[src/rtl/traffic_pkg.sv]
`default_nettype none
// ============================================================================
//  Module      : traffic_pkg (package)
//  Description : Shared types and default constants for the traffic-light
//                interval timer. Holds the timer state encoding and the
//                default counter width / timeout / prescale values.
//  Revision    : 1.0 - initial release
// ============================================================================
package traffic_pkg;

  // Interval timer states
  typedef enum logic [1:0] {
    IDLE = 2'd0,
    RUN  = 2'd1,
    SAT  = 2'd2
  } timer_state_t;

  // Default parameter values
  localparam int C_N       = 11;
  localparam int C_T_SHORT = 5;
  localparam int C_T_LONG  = 25;
  localparam int C_DIV     = 10;

endpackage : traffic_pkg
`default_nettype wire

[src/rtl/tick_gen.sv]
`default_nettype none
// ============================================================================
//  Module      : tick_gen
//  Description : Modulo-DIV prescaler. Produces a one-clock tick enable every
//                DIV clocks. clr (and reset) return the count to 0, so the
//                first tick after a clear lands DIV clocks later.
//  Ports       : clk   - rising-edge clock
//                reset - synchronous, active-low reset
//                clr   - synchronous clear of the prescale count
//                tick  - tick enable, high for one clock every DIV clocks
//  Revision    : 1.0 - initial release
// ============================================================================
module tick_gen
  import traffic_pkg::*;
#(
  parameter int DIV = C_DIV
) (
  input  logic clk,
  input  logic reset,
  input  logic clr,
  output logic tick
);

  localparam int              C_W    = (DIV > 1) ? $clog2(DIV) : 1;
  localparam logic [C_W-1:0]  C_LAST = C_W'(DIV - 1);

  logic [C_W-1:0] r_cnt;

  always_ff @(posedge clk) begin
    if (!reset || clr) begin
      r_cnt <= '0;
    end else if (r_cnt == C_LAST) begin
      r_cnt <= '0;
    end else begin
      r_cnt <= r_cnt + 1'b1;
    end
  end

  // Decoded from the count flop; the tick is an internal enable only.
  assign tick = (r_cnt == C_LAST);

endmodule : tick_gen
`default_nettype wire

[src/rtl/traffic_timer.sv]
`default_nettype none
// ============================================================================
//  Module      : traffic_timer
//  Description : Interval timer for the traffic-light controller. ST restarts
//                the interval; TS / TL flag the short and long timeouts, and
//                the count saturates at 2^N-1 raising timeoff.
//                Optional macro TRAFFIC_TIMER_PRESCALE_EN: when defined, one
//                tick is DIV clocks (tick_gen prescaler); otherwise every clock
//                is a tick and DIV is ignored.
//  Ports       : clk     - rising-edge clock
//                reset   - synchronous, active-low reset
//                ST      - start/restart request
//                Timing  - current tick count (N bits)
//                TS      - short timeout reached (Timing >= T_SHORT)
//                TL      - long timeout reached  (Timing >= T_LONG)
//                timeoff - counter saturated at 2^N-1
//  Revision    : 1.0 - initial release
// ============================================================================
module traffic_timer
  import traffic_pkg::*;
#(
  parameter int N       = C_N,
  parameter int T_SHORT = C_T_SHORT,
  parameter int T_LONG  = C_T_LONG,
  parameter int DIV     = C_DIV
) (
  input  logic         clk,
  input  logic         reset,
  input  logic         ST,
  output logic [N-1:0] Timing,
  output logic         TS,
  output logic         TL,
  output logic         timeoff
);

  // --------------------------------------------------------------------------
  // Parameter legality
  // --------------------------------------------------------------------------
  if (N < 2 || N > 30) begin : g_bad_n
    $error("traffic_timer: N must be in 2..30");
  end
  if (T_SHORT < 1 || T_SHORT >= T_LONG) begin : g_bad_short
    $error("traffic_timer: need 1 <= T_SHORT < T_LONG");
  end
  if (T_LONG > (2**N) - 1) begin : g_bad_long
    $error("traffic_timer: need T_LONG <= 2^N-1");
  end
  if (DIV < 1) begin : g_bad_div
    $error("traffic_timer: DIV must be >= 1");
  end

  localparam logic [N-1:0] C_MAX   = {N{1'b1}};
  localparam logic [N-1:0] C_SHORT = N'(T_SHORT);
  localparam logic [N-1:0] C_LONG  = N'(T_LONG);

  // --------------------------------------------------------------------------
  // Tick enable
  // --------------------------------------------------------------------------
  logic w_tick;

`ifdef TRAFFIC_TIMER_PRESCALE_EN
  tick_gen #(
    .DIV (DIV)
  ) u_tick_gen (
    .clk   (clk),
    .reset (reset),
    .clr   (ST),
    .tick  (w_tick)
  );
`else
  assign w_tick = 1'b1;
`endif

  // --------------------------------------------------------------------------
  // State and datapath registers
  // --------------------------------------------------------------------------
  timer_state_t r_state,  w_state_nxt;
  logic [N-1:0] r_timing, w_timing_nxt;
  logic         r_ts,     w_ts_nxt;
  logic         r_tl,     w_tl_nxt;
  logic         r_toff,   w_toff_nxt;
  logic [N-1:0] w_inc;

  always_ff @(posedge clk) begin
    if (!reset) begin
      r_state  <= IDLE;
      r_timing <= '0;
      r_ts     <= 1'b0;
      r_tl     <= 1'b0;
      r_toff   <= 1'b0;
    end else begin
      r_state  <= w_state_nxt;
      r_timing <= w_timing_nxt;
      r_ts     <= w_ts_nxt;
      r_tl     <= w_tl_nxt;
      r_toff   <= w_toff_nxt;
    end
  end

  // --------------------------------------------------------------------------
  // Next-state / next-output logic
  // The flags are computed from the value being loaded into Timing so they
  // change on the same edge as the count.
  // --------------------------------------------------------------------------
  always_comb begin
    w_state_nxt  = r_state;
    w_timing_nxt = r_timing;
    w_ts_nxt     = r_ts;
    w_tl_nxt     = r_tl;
    w_toff_nxt   = r_toff;
    w_inc        = r_timing + 1'b1;

    case (r_state)
      IDLE: begin
        w_timing_nxt = '0;
        w_ts_nxt     = 1'b0;
        w_tl_nxt     = 1'b0;
        w_toff_nxt   = 1'b0;
        if (ST) begin
          w_state_nxt = RUN;
        end
      end

      RUN: begin
        if (ST) begin
          w_timing_nxt = '0;
          w_ts_nxt     = 1'b0;
          w_tl_nxt     = 1'b0;
          w_toff_nxt   = 1'b0;
        end else if (w_tick) begin
          w_timing_nxt = w_inc;
          w_ts_nxt     = (w_inc >= C_SHORT);
          w_tl_nxt     = (w_inc >= C_LONG);
          if (w_inc == C_MAX) begin
            w_state_nxt = SAT;
            w_toff_nxt  = 1'b1;
          end
        end
      end

      SAT: begin
        if (ST) begin
          w_state_nxt  = RUN;
          w_timing_nxt = '0;
          w_ts_nxt     = 1'b0;
          w_tl_nxt     = 1'b0;
          w_toff_nxt   = 1'b0;
        end else begin
          w_timing_nxt = C_MAX;
          w_toff_nxt   = 1'b1;
        end
      end

      default: begin
        w_state_nxt  = IDLE;
        w_timing_nxt = '0;
        w_ts_nxt     = 1'b0;
        w_tl_nxt     = 1'b0;
        w_toff_nxt   = 1'b0;
      end
    endcase
  end

  assign Timing  = r_timing;
  assign TS      = r_ts;
  assign TL      = r_tl;
  assign timeoff = r_toff;

endmodule : traffic_timer
`default_nettype wire

[config.mk]
export PLATFORM = asap7
export DESIGN_NAME = traffic_timer
export DESIGN_NICKNAME = d
export VERILOG_FILES = /design/src/rtl/traffic_pkg.sv /design/src/rtl/tick_gen.sv /design/src/rtl/traffic_timer.sv
export SDC_FILE = /design/constraint.sdc
export NUM_CORES = 1
export LEC_CHECK = 0
export ABC_AREA = 1
export BUFFER_PORTS_ARGS = -buffer_cell BUFx2_ASAP7_75t_R
export CORE_MARGIN = 2.5
export CORE_UTILIZATION = 40
export CORNER = TC
export CTS_BUF_LIST = BUFx16f_ASAP7_75t_R
export CTS_CLUSTER_DIAMETER = 50
export DETAILED_ROUTE_END_ITERATION = 16
export GPL_TIMING_DRIVEN = 0
export RECOVER_POWER = 50
export SLEW_MARGIN = 20
export SYNTH_ARGS = -nofsm -noshare
export SYNTH_HDL_FRONTEND = slang
export SYNTH_SLANG_ARGS = --single-unit
[constraint.sdc]
# times in ps, capacitances in fF
create_clock -name clk -period 480 [get_ports clk]
set_clock_uncertainty 20 [all_clocks]
set_input_delay 96 -clock clk [delete_from_list [all_inputs] [get_ports clk]]
set_output_delay 96 -clock clk [all_outputs]
set_load 0.5 [all_outputs]
Yosys cells after proc, flatten, opt, wreduce, memory -nomap -nowiden

Index checks and enable logic that the tools add are counted.
W data, S select, Z words.

Register bits after elaboration: 16
Bits of input ports: 3
Output and inout bits: 14
Word-level logic and storage cells: 35

Add/sub/neg operators: 1
Order comparisons: 2
Eq/ne operators: 8
Multiplexer cells: 16
Reductions and logical operators: 3

Operator list:

| operator                | number |
|---|---|
| $mux W11                | 2 |
| $pmux W11 S2            | 1 |
| $add A11 B1 Y11 const B | 1 |
| $eq A11 B11 Y1 const B  | 1 |
| $ge A11 B3 Y1 const B   | 1 |
| $ge A11 B5 Y1 const B   | 1 |
| $mux W1                 | 6 |
| $mux W2                 | 3 |
| $ne A2 B2 Y1 const B    | 3 |
| $pmux W1 S2             | 3 |
| $pmux W2 S2             | 1 |
| $ne A3 B3 Y1 const B    | 1 |
| $reduce_and A3 Y1       | 1 |
| $eq A2 B1 Y1 const B    | 1 |
| $eq A2 B2 Y1 const B    | 1 |
| $logic_not A2 Y1        | 1 |
| $ne A2 B1 Y1 const B    | 1 |
| $reduce_or A2 Y1        | 1 |

Logic depth before layout (Yosys ltp)

Word-level depth: 5
Mapped depth: 9
Gate-level depth less buffers: 9

Worst setup path before layout

No wires, ideal clock.

Path type: input port to flip-flop
Start point: input port ST
End point: register r_tl, in the netlist TL
Setup time: 20.8 ps
Arrival time: 239.0 ps
Data required time: 439.2 ps
Path slack: 200.3 ps
Stages: 6
Path buffers: 1
Cells stage by stage: INVx1 -> AND3x1 -> BUFx2 -> INVx1 -> OA21x2 -> AOI21x1

Cells in the longest elaborated chain, start to end: 2
Elaborated cells on any way between the ends: 3
Those cells by class: 1 x eq/ne; 2 x mux

RTL lines:

| element                | RTL line             | source |
|---|---|---|
| start: declaration     | traffic_timer.sv:29  | `input logic ST,` |
| $mux W1                | traffic_timer.sv:125 | `if (ST) begin` |
| $pmux W1 S2            | traffic_timer.sv:113 | `case (r_state)` |
| end signal: assignment | traffic_timer.sv:95  | `r_tl <= w_tl_nxt;` |
| end: declaration       | traffic_timer.sv:80  | `logic r_tl, w_tl_nxt;` |

Several ways; a longest one is shown, not always the timed one.
A chain may end at the register's enable or synchronous reset.

Worst setup path in the final report

Start point: register r_timing[0], in the netlist Timing[0]
End point: register r_toff, in the netlist timeoff

Cells in the longest elaborated chain, start to end: 3

RTL lines:

| element                  | RTL line             | source |
|---|---|---|
| start: declaration       | traffic_timer.sv:78  | `logic [N-1:0] r_timing, w_timing_nxt;` |
| start signal: assignment | traffic_timer.sv:93  | `r_timing <= w_timing_nxt;` |
| $add A11 B1 Y11          | traffic_timer.sv:111 | `w_inc = r_timing + 1'b1;` |
| $eq A11 B11 Y1           | traffic_timer.sv:134 | `if (w_inc == C_MAX) begin` |
| $ne A3 B3 Y1 (no line)   | -                    |  |
| end signal: assignment   | traffic_timer.sv:96  | `r_toff <= w_toff_nxt;` |
| end: declaration         | traffic_timer.sv:81  | `logic r_toff, w_toff_nxt;` |

Every way passes these cells.

==> results.json <==
{
  "synth_nets": 134,
  "syn_area_per_cell_um2": 0.118,
  "track_usage_pct": 3.12,
  "rows": 22,
  "max_freq_mhz": 3360,
  "area_growth_pct": 21.2,
  "synth_area_leaders": "DFFHQNx1 30%, AOI21x1 9.0%, NOR2x1 9.0%",
  "whs_endpoint": "TS",
  "layout.cells.non_filler": 195,
  "drc": 0,
  "die_h_um": 11.2,
  "path_class": "flop to flop",
  "clockBufferDepth": 2,
  "layout_worst_path_cycle_share_pct": 62.0,
  "crit_fanout": 5,
  "synth_top_area_share_pct": 30.2,
  "hold_violations": 0,
  "vias": 1090,
  "avgRoutedWirePerCell_um": 1.54,
  "ant_nets": 0,
  "worst_slew_margin_rel_pct": 78.3,
  "finalCriticalPeriod_ps": 298,
  "num_antenna_cells": 0,
  "grt_pass1_wl_um": 497,
  "hold_buffers": 0,
  "grt_max_degree": 10,
  "grt_overflow": 0,
  "synth_area_leader_cell": "DFFHQNx1",
  "ys_seq_area_share_pct": 30.2,
  "most-common-layout-cells": "22 x INVx1, 18 x NOR2x1, 17 x BUFx2",
  "drt_iter0_drc": 17,
  "core-area_um2": 36.6,
  "vias_per_cell": 5.59,
  "final_common_cell": "INVx1",
  "drt-total-wl_um": 300,
  "syn_area_um2": 15.5,
  "clk_latency_ps": 36,
  "hold_path_depth": 3,
  "cp.arrival_ps": 300,
  "crit_required_ps": 483,
  "drive_gt1_share_pct": 33.8,
  "die_area_um2": 126,
  "ys_ff_latch": 16,
  "status": "finished, final reports clean",
  "place_inst": 191,
  "p_per_area_mw_per_mm2": 5650,
  "io_pins": 17,
  "final_max_slew_viol_count": 0,
  "yosysWarnings": 1,
  "ff2ff_path_depth": 8,
  "root_buffer": "BUFx16f",
  "setup_viol": 0,
  "finalNetCount": 155,
  "cts_tree": "done",
  "synthCells": 131,
  "ir_drop_mv": 2.11,
  "cts_sinks": 16,
  "port_buffers": 16,
  "dpl.hpwl_um": 246,
  "dr.pass1.iters": 2,
  "htree_levels": 1,
  "min-delay-start": "TS",
  "grt_setup_unrepaired": "no",
  "maxCapViolCount": 0,
  "start_kind": "flop",
  "path_clk_slew_ps": 9,
  "gp_congestion": 0.471,
  "numCtsBuffers": 3,
  "grt_pass1_vias": 1087,
  "ys_types": 23,
  "tns_ps": 0,
  "die_w_um": 11.2,
  "ctsResizeCount": 0,
  "rr_endpoint": "timeoff",
  "cp-end-kind": "flop",
  "tightest_slew_ps": 69.3,
  "postCtsSetupBuffers": 0,
  "ff2ff_setup_slack_ps": 182,
  "rr_startpoint": "Timing[0]",
  "hold_path_class": "flop to flop",
  "start_util_pct": 42.3,
  "total_leakage_power_nw": 17.4
}
[final cells by class]
type | count | area [um^2]
well taps | 44 | 1.28
inverters | 25 | 1.17
multi-input cells | 89 | 9.37
flip-flops and latches | 16 | 4.67
repair buffers | 16 | 1.17
clock buffers | 3 | 0.962
clock inverters | 1 | 0.0583
plain buffers | 1 | 0.0729
fillers | 229 | 17.8
[routing by layer]
metal  wire length [um]  vias to the layer above  global-route usage [%]
M2                  112                      581                    6.01
M7                    0                        -                       0
M5                   13                        0                    1.18
M3                  146                       40                    6.18
M4                   28                       14                    1.80
M6                    0                        0                       0
M1                    -                      455                       -
[how the worst max path moves through the flow]
stage,slack [ps],from,cells past startpoint,end
after floorplan,200,ST,6,TL
after global placement,162,ST,7,TL
after CTS,200,Timing[0],8,timeoff
after global routing,171,Timing[0],8,TS
after detailed placement,162,ST,7,TL
final,182,Timing[0],8,timeoff
[where the power goes]
part           switching (mW)  total (mW)  internal [mW]
Clock                  0.0172      0.0610         0.0437
Combinational         0.00271     0.00424        0.00152
Sequential           0.000355      0.0408         0.0404
Total                  0.0203       0.106         0.0857
[per-stage QoR]
step / cell area (um^2) / hold slack, ps / total power [mW] / util, % / worst slack, ps
final: 18.7 / 48.6 / 0.106 / 51.3 / 182
after floorplan: 15.5 / 46.8 / 0.0449 / - / 200
after global placement: 17.9 / 48.2 / 0.0459 / 49.0 / 162
after CTS: 18.9 / 49.7 / 0.107 / 51.8 / 200
after detailed placement: 17.9 / 49.5 / 0.0459 / 49.0 / 162
after global routing: 18.7 / 52.9 / 0.108 / 51.3 / 171
[worst max-delay path, cell delays in order (launching register included)]
cell	delay, ps
DFFHQNx1	71
NOR2x1	46
NAND2x2	23
NOR2x1	28
NAND2x2	26
NOR2x2	18
NOR2x2	19
NAND3x1	17
AOI21x1	14
[flip-flops by register name (all words and copies together) (netlist names)]
name     count
TS           1
timeoff      1
r_state      2
Timing      11
TL           1
[cell usage after synthesis, drive strengths merged]
| library cell | instances |
|---|---|
| INV | 25 |
| NOR2 | 21 |
| DFFHQN | 16 |
| AND2 | 12 |
| AOI21 | 12 |
| NAND2 | 10 |
| OA21 | 7 |
| AND3 | 5 |
| AO21 | 5 |
| OAI21 | 5 |
| OR3 | 4 |
| NAND3 | 3 |
| NOR3 | 2 |
| AND4 | 1 |
| AO31 | 1 |
| AOI22 | 1 |
| BUF | 1 |
[kinds of logic after synthesis]
| logic type | after synthesis | synth area share (%) |
|---|---|---|
| buffers and inverters | 26 | 8.01 |
| AOI/OAI and AO/OA | 31 | 22.7 |
| DFF | 16 | 30.2 |
| and+or+nand+nor | 58 | 39.1 |
Note: power is estimated with default switching activity, not from simulation.
